$ cat config.mk
export PLATFORM = ihp-sg13g2
export DESIGN_NAME = hazard_ctrl
export DESIGN_NICKNAME = d
export VERILOG_FILES = /design/src/rtl/hazard_ctrl.sv
export SDC_FILE = /design/constraint.sdc
export NUM_CORES = 1
export LEC_CHECK = 0
export BUFFER_PORTS_ARGS = -buffer_cell sg13g2_buf_2
export CAP_MARGIN = 20
export CORE_UTILIZATION = 51
export DETAILED_ROUTE_END_ITERATION = 6
export GPL_TIMING_DRIVEN = 0
export PLACE_DENSITY_LB_ADDON = 0.1
export SLEW_MARGIN = 20
export SYNTH_ARGS = -nofsm -noshare
export SYNTH_HDL_FRONTEND = slang
export SYNTH_SLANG_ARGS = --single-unit
$ cat constraint.sdc
create_clock -name clk_i -period 1.5 [get_ports clk_i]
set_input_delay 0.225 -clock clk_i [delete_from_list [all_inputs] [get_ports clk_i]]
set_output_delay 0.225 -clock clk_i [all_outputs]
set_load 0.005 [all_outputs]
$ cat src/rtl/hazard_ctrl.sv
// -----------------------------------------------------------------------------
// hazard_ctrl
// Central pipeline sequencer for the 5-stage core. Combines three hazard
// sources (load-use, taken branch/jump in ID, data-cache miss) into hold,
// flush, bubble and PC-write controls. It owns the cache-miss refill handshake
// FSM and keeps two saturating performance counters.
//
// Ports
//   clk_i, rst_i         clock, synchronous active-high reset
//   id_rs_i, id_rt_i     source register indices of the instruction in ID
//   id_uses_rt_i         ID instruction reads rt as a source
//   ex_memread_i/ex_rt_i load in EX and its destination register
//   id_branch_taken_i    branch resolved taken in ID
//   id_jump_i            jump in ID
//   dcache_miss_i        MEM-stage data cache miss
//   dmem_ack_i           refill complete pulse
//   dmem_req_o           refill request (high while in MISS)
//   pipe_stall_o         freeze every pipeline register and the PC
//   pc_write_o           PC update enable
//   ifid_hd_o            hold IF/ID for a load-use hazard
//   ifid_flush_o         zero IF/ID after a taken branch/jump
//   idex_bubble_o        insert a NOP into ID/EX
//   stall_cnt_o          cycles spent stalled or holding for load-use
//   flush_cnt_o          cycles with an IF/ID flush
// -----------------------------------------------------------------------------
module hazard_ctrl #(
  parameter int REG_W = 5,
  parameter int CNT_W = 32
) (
  input  logic             clk_i,
  input  logic             rst_i,
  input  logic [REG_W-1:0] id_rs_i,
  input  logic [REG_W-1:0] id_rt_i,
  input  logic             id_uses_rt_i,
  input  logic             ex_memread_i,
  input  logic [REG_W-1:0] ex_rt_i,
  input  logic             id_branch_taken_i,
  input  logic             id_jump_i,
  input  logic             dcache_miss_i,
  input  logic             dmem_ack_i,
  output logic             dmem_req_o,
  output logic             pipe_stall_o,
  output logic             pc_write_o,
  output logic             ifid_hd_o,
  output logic             ifid_flush_o,
  output logic             idex_bubble_o,
  output logic [CNT_W-1:0] stall_cnt_o,
  output logic [CNT_W-1:0] flush_cnt_o
);

  typedef enum logic [1:0] {
    ST_RUN    = 2'd0,
    ST_MISS   = 2'd1,
    ST_RESUME = 2'd2
  } state_e;

  state_e           state_q, state_d;
  logic             load_use_s;
  logic [CNT_W-1:0] stall_cnt_q, stall_cnt_d;
  logic [CNT_W-1:0] flush_cnt_q, flush_cnt_d;

  localparam logic [CNT_W-1:0] CNT_MAX = {CNT_W{1'b1}};
  localparam logic [CNT_W-1:0] CNT_ONE = {{(CNT_W-1){1'b0}}, 1'b1};

  // Refill FSM state register.
  always_ff @(posedge clk_i) begin
    if (rst_i) begin
      state_q <= ST_RUN;
    end else begin
      state_q <= state_d;
    end
  end

  // Refill FSM next state; ack is only meaningful in MISS, and a miss seen in
  // RESUME is stale because the line was just filled.
  always_comb begin
    state_d = state_q;
    case (state_q)
      ST_RUN: begin
        if (dcache_miss_i) state_d = ST_MISS;
        else               state_d = ST_RUN;
      end
      ST_MISS: begin
        if (dmem_ack_i) state_d = ST_RESUME;
        else            state_d = ST_MISS;
      end
      ST_RESUME: state_d = ST_RUN;
      default:   state_d = ST_RUN;
    endcase
  end

  // Load-use detection; r0 is hardwired zero so a load to it never hazards.
  always_comb begin
    load_use_s = ex_memread_i && (ex_rt_i != {REG_W{1'b0}}) &&
                 ((ex_rt_i == id_rs_i) || (id_uses_rt_i && (ex_rt_i == id_rt_i)));
  end

  // Pipeline controls: stall beats load-use beats branch/jump flush. While
  // reset is asserted every control is forced low, including pc_write_o.
  always_comb begin
    dmem_req_o    = 1'b0;
    pipe_stall_o  = 1'b0;
    pc_write_o    = 1'b0;
    ifid_hd_o     = 1'b0;
    ifid_flush_o  = 1'b0;
    idex_bubble_o = 1'b0;
    if (rst_i) begin
      pc_write_o = 1'b0;
    end else begin
      dmem_req_o   = (state_q == ST_MISS);
      pipe_stall_o = ((state_q == ST_RUN) && dcache_miss_i) || (state_q == ST_MISS);
      if (pipe_stall_o) begin
        pc_write_o = 1'b0;
      end else if (load_use_s) begin
        // Branch in ID is re-resolved after the bubble, so no flush here.
        ifid_hd_o     = 1'b1;
        idex_bubble_o = 1'b1;
      end else if (id_branch_taken_i || id_jump_i) begin
        ifid_flush_o = 1'b1;
        pc_write_o   = 1'b1;
      end else begin
        pc_write_o = 1'b1;
      end
    end
  end

  // Saturating counter next values.
  always_comb begin
    stall_cnt_d = stall_cnt_q;
    flush_cnt_d = flush_cnt_q;
    if ((pipe_stall_o || ifid_hd_o) && (stall_cnt_q != CNT_MAX)) begin
      stall_cnt_d = stall_cnt_q + CNT_ONE;
    end else begin
      stall_cnt_d = stall_cnt_q;
    end
    if (ifid_flush_o && (flush_cnt_q != CNT_MAX)) begin
      flush_cnt_d = flush_cnt_q + CNT_ONE;
    end else begin
      flush_cnt_d = flush_cnt_q;
    end
  end

  // Performance counter registers.
  always_ff @(posedge clk_i) begin
    if (rst_i) begin
      stall_cnt_q <= {CNT_W{1'b0}};
      flush_cnt_q <= {CNT_W{1'b0}};
    end else begin
      stall_cnt_q <= stall_cnt_d;
      flush_cnt_q <= flush_cnt_d;
    end
  end

  assign stall_cnt_o = stall_cnt_q;
  assign flush_cnt_o = flush_cnt_q;

endmodule

==> results of run 1 <==
==> logic make-up (layout without fill, tap and decap cells) <==
| logic type | Yosys count | count (layout) | synth area share (%) |
|---|---|---|---|
| AO/OA/AOI/OAI | 77 | 77 | 10.4 |
| flip-flops | 66 | 66 | 43.7 |
| buffers and inverters | 69 | 285 | 6.94 |
| other | 1 | 66 | 0.0981 |
| AND/OR/NAND/NOR | 233 | 233 | 31.2 |
| XOR/XNOR | 18 | 18 | 3.53 |
| multiplexers | 17 | 17 | 4.17 |
==> what timing repair did <==
| item | CTS | global route |
|---|---|---|
| endpoints found under the hold margin | 0 | 0 |
| endpoints found under the setup margin | 44 | 52 |
| gates cloned | 0 | 0 |
| setup buffers | 29 | 46 |
| pin swaps | 19 | 49 |
| resized for setup | 53 | 55 |
==> area by class of cell <==
cell class | count | area [µm²] | area share [%]
Inverter | 32 | 187 | 1.78
Timing Repair Buffer | 189 | 1810 | 17.3
Tie cell | 66 | 479 | 4.57
Clock inverter | 14 | 76.2 | 0.727
Clock buffer | 17 | 392 | 3.74
Buffer | 33 | 367 | 3.50
Sequential cell | 66 | 3280 | 31.3
Multi-Input combinational cell | 345 | 3890 | 37.1
==> worst paths after layout <==
kind,endpoint,start,depth (start not counted)
setup / recovery,stall_cnt_o[22],stall_cnt_o[13],11
hold / removal,state_q[1],dmem_ack_i,2
setup reg to reg,stall_cnt_o[22],stall_cnt_o[13],11
hold reg to reg,stall_cnt_o[12],stall_cnt_o[12],2
==> Yosys cell counts (8+ instances only) <==
cell	count	area [µm²]
nor2_1	46	334
and4_1	8	116
buf_2	8	72.6
a21oi_1	32	290
xnor2_1	9	131
nor2b_1	16	145
nand2_1	15	109
inv_1	32	174
xor2_1	9	131
mux2_1	17	308
nand4_1	20	218
or3_1	17	216
dfrbpq_1	66	3230
a21o_1	14	178
nor3_1	20	181
buf_1	25	181
nor4_1	24	261
nand3_1	35	318
o21ai_1	27	245
==> state kept, by name, summed over array words and instances (netlist names) <==
name	flops
stall_cnt_o	32
state_q	2
flush_cnt_o	32
==> metrics by stage <==
| step | std cells | setup TNS (ns) | worst slack (ns) | cell area (µm²) |
|---|---|---|---|---|
| final | 762 | -0.518 | -0.0728 | 10500 |
| after global routing | 762 | -3.66 | -0.180 | 10500 |
| after CTS | 718 | -0.0644 | -0.0644 | 9780 |
| after detailed placement | 660 | -15.26 | -0.560 | 8860 |
| after global placement | 637 | -7.40 | -0.235 | 8690 |
| after floorplan | 546 | 0 | 0.0317 | 7870 |
==> critical path, stage by stage, from the launching register on <==
cell and delay (ns):
dfrbpq_2 0.20, nand4_1 0.16, buf_1 0.10, buf_1 0.07, nor4_2 0.18, nand3_1 0.12
buf_4 0.12, buf_8 0.08, buf_16 0.08, nor3_2 0.10, nand3_1 0.14, a21oi_2 0.08
==> where the power goes <==
| part | switching [W] | internal, W |
|---|---|---|
| logic | 0.000142 | 0.000102 |
| registers | 0.00000602 | 0.00239 |
| clock network | 0.000540 | 0.000831 |
==> routing by layer <==
metal,vias to the layer above,part of all wire (%)
Metal4,8,7.1
Metal2,2034,55
Metal1,2247,-
Metal3,206,38
Metal5,-,0.34
==> results.yml, run 1 <==
grt:
  first_global_vias: 4048
  grt_usage_pct: 9.69
  grtUsagemetal3_pct: 13.4
  top_usage_layer: "Metal2"
  metal2_usage_pct: 26.8
  grt_max_degree: 17
  grt_pass1_wl_um: 26700
  globalRoutemetal4Util_pct: 0.114
  gr-total-overflow: 0
  antenna_found_initial: 0
setup_path:
  critPathKind: "reg2reg"
  critPathCaptureType: "flip-flop"
  critPathArrivalTime_ns: 1.77
  worstPathRequired_ns: 1.70
  crit_fanout: 8
  r2r_setup_slack_ns: -0.07
  start_kind: "flip-flop"
yosys:
  synth_area_um2: 7400
  ys_types: 35
  ys_ff_latch: 66
  postSynthCellCount: 481
  seq_area_frac_synth_pct: 43.7
  yosys_warnings: 1
  yosys_most_used_dff: "dfrbpq_1"
  syn_area_per_cell_um2: 15.4
pwr:
  p_per_area_nw_per_um2: 383
  leakagePower_nw: 290
  irDropWorstVdd_mv: 5.38
  power_w: 0.00401
timing:
  drv_fanout: 1
  post-route-min-period_ns: 1.57
  clock-skew-final_ns: 0.00808
  max-slew-margin-rel_pct: 91.1
  tightest_slew_ns: 0.223
  fmax_ghz: 0.636
  setup_slack_ns: -0.0728
  grt_setup_unrepaired: "true"
  maxSlewViolCount: 0
  setup_viol: 17
  finalCritPeriodShare_pct: 105
  hold_ws_ns: 0.0524
  hold_viol: 0
hold_path:
  hold_class: "in2reg"
place:
  portBuffers: 91
  gp_congestion: 0.500
  dp_hpwl_um: 13000
clock_tree:
  clockBufferDepth: 2
  clkTransAtPathRegs_ns: 0.03
  tritoncts: "done"
  numCtsBuffers: 17
  ctsHoldBuffers: 0
  root_buffer: "buf_4"
  clock_latency_ns: 0.33
  htreeDepth: 4
  numClockSinks: 66
detailed_routing:
  vias_per_cell: 5.90
  ant_nets: 0
  wl_metal3_um: 6990
  vias: 4495
  dr.pass1.iters: 4
  wl_metal2_um: 10000
  drc: 0
  dr_wl_metal4_um: 1300
  wl_um: 18400
  wire_per_inst_um: 24.1
  drt_iter0_drc: 367
layout:
  final_core_util_pct: 74.6
  mostFrequentLayoutCells: "buf_2, buf_1, tiehi"
  layout_commonest_cell: "buf_2"
  final_nets: 773
  drive_gt1_share_pct: 27.8
  nFillCells: 635
  syn_to_final_growth_pct: 41.7
  n_antenna_cell: 0
floorplanning:
  taps: 0
  io-pin-count: 93
  die_y_um: 155
  fp.dieW_um: 155
  start_util_pct: 52.6
  fp.dieArea_um2: 24200
  coreArea_um2: 14100
  rows: 31
status:
  status: "finished with violations"
  violations: "max-fanout violations, negative setup slack"
job:
  cap_violations: 0
(Power assumes the default switching activity.)
==> inputs of run 2 (changes only) <==
- GPL_ROUTABILITY_DRIVEN: not set -> 0
- PLACE_DENSITY_LB_ADDON: 0.1 -> 0.12
==> run 2 against run 1 <==
  * The flow still finishes with violations (max-fanout violations, negative setup slack)
  * Fmax is 3.4% higher
  * Final area rose by 1.7%
  * Setup slack better by 0.051 ns
  * Die area is the same
  * Clock power about the same
  * Count of clock-buffer cells in the layout is the same
  * Final cell count is 1.7% higher
  * Core utilization rose by 1.3 points
  * Register-to-register slack better by 0.05 ns
  * Total power rose by 0.52%
  * Critical path type unchanged
  * Critical endpoint is now flush_cnt_o[18]
==> results.yml, run 2 (synthesis results as in run 1) <==
status:
  status: "finished with violations"
  violations: "max-fanout violations, negative setup slack"
setup_path:
  worstPathRequired_ns: 1.71
  crit_family: "simple AND/OR/NAND/NOR gates"
  start_kind: "flip-flop"
  critPathBufInv: 3
  r2r_setup_slack_ns: -0.02
  max_stage_delay_ns: 0.21
  critical_path.slowest_cell: "dfrbpq_2"
  critPathArrivalTime_ns: 1.73
  critPathCaptureType: "flip-flop"
  path_common_cell: "buf_1"
  crit_chain: "nand4_1 > nor4_2 > and4_1 > buf_8 > buf_1 > buf_1 > nand3_1 > o21ai_1 > a21oi_2"
  crit_fanout: 5
  critPathKind: "reg2reg"
floorplanning:
  coreArea_um2: 14100
  fp.dieArea_um2: 24200
  fp.dieW_um: 155
  die_y_um: 155
  start_util_pct: 52.6
  taps: 0
  io-pin-count: 93
  rows: 31
detailed_routing:
  vias: 4676
  drt_iter0_drc: 394
  wire_per_inst_um: 25.2
  vias_per_cell: 6.03
  wl_um: 19500
  wl_metal2_um: 10700
  wl_metal3_um: 7200
  ant_nets: 0
  dr.pass1.iters: 7
  dr_wl_metal4_um: 1550
  drc: 0
timing:
  grt_setup_unrepaired: "true"
  finalCritPeriodShare_pct: 101
  drv_fanout: 1
  fmax_ghz: 0.657
  post-route-min-period_ns: 1.52
  tightest_slew_ns: 0.241
  hold_viol: 0
  setup_slack_ns: -0.0218
  maxSlewViolCount: 0
  tns_ns: -0.0302
  max-slew-margin-rel_pct: 90.4
  setup_viol: 2
  hold_ws_ns: 0.0484
  clock-skew-final_ns: 0.00461
clock_tree:
  clock_latency_ns: 0.33
  clockBufferDepth: 2
  root_buffer: "buf_4"
  tritoncts: "done"
  htreeDepth: 4
  ctsHoldBuffers: 0
  numClockSinks: 66
  numCtsBuffers: 17
  clkTransAtPathRegs_ns: 0.03
pwr:
  power_w: 0.00403
  p_per_area_nw_per_um2: 378
  irDropWorstVdd_mv: 7.36
  leakagePower_nw: 287
grt:
  grt_max_degree: 17
  globalRoutemetal4Util_pct: 0.605
  metal2_usage_pct: 27.9
  grt_pass1_wl_um: 27400
  antenna_found_initial: 0
  grt_usage_pct: 10.0
  gr-total-overflow: 0
  top_usage_layer: "Metal2"
  grtUsagemetal3_pct: 13.3
  first_global_vias: 4096
layout:
  drive_gt1_share_pct: 29.2
  mostFrequentLayoutCells: "buf_2, buf_1, tiehi"
  final_nets: 786
  n_antenna_cell: 0
  syn_to_final_growth_pct: 44.2
  layout_commonest_cell: "buf_2"
place:
  portBuffers: 91
  dp_hpwl_um: 13100
job:
  cap_violations: 0
hold_path:
  hold_class: "in2reg"
-- run 2: cell types whose count changed in the layout (fill, tap and decap cells not counted), moves of 2 or more --
cell | previous run | this run
buf_2 | 108 | 112
dfrbpq_1 | 41 | 45
dfrbpq_2 | 25 | 21
nor2_2 | 3 | 5
nor3_2 | 12 | 14
buf_1 | 95 | 97
nor2_1 | 43 | 41
a21oi_2 | 3 | 5
buf_16 | 5 | 2
buf_8 | 25 | 35
nor3_1 | 10 | 8
a21oi_1 | 29 | 27
-- run 2: repair_timing --
action | CTS | global route
resized for setup | 62 | 69
endpoints found under the setup margin | 57 | 56
pin swaps | 23 | 68
cloned | 0 | 0
setup buffers | 33 | 62
-- run 2: path summary, 6_finish.rpt --
| check | startpoint | cells past startpoint | endpoint |
|---|---|---|---|
| setup / recovery | flush_cnt_o[11] | 9 | flush_cnt_o[18] |
| setup reg to reg | flush_cnt_o[11] | 9 | flush_cnt_o[18] |
| hold / removal | dmem_ack_i | 2 | state_q[1] |
| hold reg to reg | stall_cnt_o[10] | 2 | stall_cnt_o[10] |
-- run 2: layout make-up --
type | count | area, µm²
multi-input combinational | 345 | 3940
fill | 600 | 3400
sequential | 66 | 3270
timing repair buffer | 203 | 1960
tie | 66 | 479
clock buffer | 17 | 392
buffer | 32 | 370
inverter | 32 | 180
clock inverter | 14 | 76.2
-- run 2: through the flow --
stage / worst slack [ns] / instances / utilization (%) / cell area, µm²
final: -0.0218 / 775 / 75.8 / 10700
after global routing: -0.112 / 775 / 75.8 / 10700
after CTS: 0.000144 / 721 / 69.9 / 9830
after detailed placement: -0.639 / 660 / 63.0 / 8860
after global placement: -0.221 / 637 / 61.8 / 8690
after floorplan: 0.0317 / 546 / - / 7870
-- run 2: where the power goes --
part | total, W | switching (W) | internal (W)
Combinational | 0.000261 | 0.000145 | 0.000115
Clock | 0.00137 | 0.000543 | 0.000831
Sequential | 0.00240 | 0.00000608 | 0.00239
Total | 0.00403 | 0.000695 | 0.00334
-- run 2: metal layers --
layer,share of wire [%],vias to the layer above
Metal1,-,2271
Metal2,55,2134
Metal3,37,260
Metal4,7.9,11
Metal5,0.18,-
==> inputs of run 3 (changes only) <==
- CORE_UTILIZATION: 51 -> 45
==> run 3 against run 2 <==
  * The run still ends with max-fanout violations, negative setup slack unresolved
  * Count of clock-buffer cells in the layout is the same
  * Setup slack improved by 0.019 ns
  * Hold slack got worse by 0.0021 ns
  * Wire length is 5.9% lower
  * Register-to-register slack improved by 0.02 ns
  * Sequential share of layout area up 1.1 points
  * Final area decreased by 3.2%
  * Sequential power about the same
  * Fmax is 1.3% higher
  * Combinational power shrank 7.7%
==> results.yml, run 3 (synthesis results as in run 1) <==
status:
  status: "finished with violations"
  violations: "max-fanout violations, negative setup slack"
layout:
  final_core_util_pct: 64.8
  final_nets: 764
  fin_area_um2: 10300
  layout_commonest_cell: "buf_2"
  n_antenna_cell: 0
  drive_gt1_share_pct: 28.3
  syn_to_final_growth_pct: 39.5
  mostFrequentLayoutCells: "buf_2, buf_1, tiehi"
timing:
  post-route-min-period_ns: 1.50
  clock-skew-final_ns: 0.00348
  tightest_slew_ns: 0.325
  setup_slack_ns: -0.00297
  fmax_ghz: 0.665
  tns_ns: -0.00297
  finalCritPeriodShare_pct: 100
  grt_setup_unrepaired: "true"
  hold_viol: 0
  setup_viol: 1
  maxSlewViolCount: 0
  hold_ws_ns: 0.0464
  drv_fanout: 1
  max-slew-margin-rel_pct: 87.0
floorplanning:
  start_util_pct: 46.4
  taps: 0
  fp.dieArea_um2: 26600
  coreArea_um2: 15900
  die_y_um: 163
  fp.dieW_um: 163
  rows: 33
  io-pin-count: 93
clock_tree:
  numClockSinks: 66
  clock_latency_ns: 0.34
  ctsHoldBuffers: 0
  root_buffer: "buf_4"
  tritoncts: "done"
  numCtsBuffers: 17
  clkTransAtPathRegs_ns: 0.03
  clockBufferDepth: 2
  htreeDepth: 4
detailed_routing:
  dr_wl_metal4_um: 903
  wire_per_inst_um: 24.4
  dr.pass1.iters: 4
  vias_per_cell: 5.79
  drc: 0
  wl_metal3_um: 7090
  ant_nets: 0
  drt_iter0_drc: 364
  vias: 4360
  wl_metal2_um: 10400
  wl_um: 18300
hold_path:
  hold_class: "in2reg"
  min_from: "dmem_ack_i"
setup_path:
  critPathLaunch: "stall_cnt_o[9]"
  worstPathRequired_ns: 1.71
  worstReg2RegStart: "stall_cnt_o[9]"
  critPathCaptureType: "flip-flop"
  critPathKind: "reg2reg"
  crit_fanout: 8
  critPathArrivalTime_ns: 1.71
  start_kind: "flip-flop"
place:
  portBuffers: 91
  placed_cell_area_um2: 8860
  dp_hpwl_um: 13000
grt:
  antenna_found_initial: 0
  grt_max_degree: 17
  gr-total-overflow: 0
  grt_pass1_wl_um: 27200
  grt_usage_pct: 9.06
  first_global_vias: 4047
pwr:
  leakagePower_nw: 413
  power_w: 0.00403
  p_per_area_nw_per_um2: 390
  irDropWorstVdd_mv: 5.64
job:
  cap_violations: 0
-- run 3: routing by layer --
layer / vias to the layer above / share of wire (%) / GRT usage (%)
Metal1: 2221 / - / -
Metal2: 1964 / 56 / 25.1
Metal3: 175 / 39 / 12.6
Metal4: 0 / 4.9 / 0.0862
Metal5: - / 0 / 0
-- run 3: layout make-up --
| type | instances | area, µm² |
|---|---|---|
| timing repair buffer | 181 | 1690 |
| clock inverter | 14 | 76.2 |
| inverter | 32 | 178 |
| tie | 66 | 479 |
| clock buffer | 17 | 392 |
| sequential | 66 | 3280 |
| fill | 793 | 5610 |
| buffer | 32 | 334 |
| multi-input combinational | 345 | 3890 |
-- run 3: path summary, 6_finish.rpt --
check	to	slack [ns]	cells past startpoint
max	stall_cnt_o[28]	-0.003	10
min	state_q[1]	0.05	2
max reg2reg	stall_cnt_o[28]	-0.003	10
min reg2reg	stall_cnt_o[10]	0.32	2
-- run 3: where the power goes --
group | switching, W | total (W) | internal (W)
logic | 0.000143 | 0.000241 | 0.0000978
clock network | 0.000557 | 0.00139 | 0.000832
registers | 0.00000342 | 0.00240 | 0.00239
-- run 3: repair_timing --
action / 4_1_cts / 5_1_grt
hold endpoints to repair: 0 / 0
pin swaps: 19 / 61
resized for setup: 54 / 53
setup buffers: 33 / 34
setup endpoints to repair: 56 / 55
-- run 3: worst max-delay path, cell delays in order, from the launching register on --
cell and delay [ns]:
dfrbpq_2 0.20, nand4_1 0.17, buf_2 0.14, nor4_2 0.15, nand3_1 0.09, buf_2 0.11, buf_8 0.08, buf_16 0.08
nor4_2 0.15, a21o_1 0.15, a21oi_2 0.06
-- run 3: stage by stage --
step / worst slack, ns / std cells
finish: -0.00297 / 753
global route: -0.121 / 753
CTS: 0.000385 / 721
detailed placement: -0.547 / 660
global placement: -0.233 / 637
floorplan: 0.0317 / 546
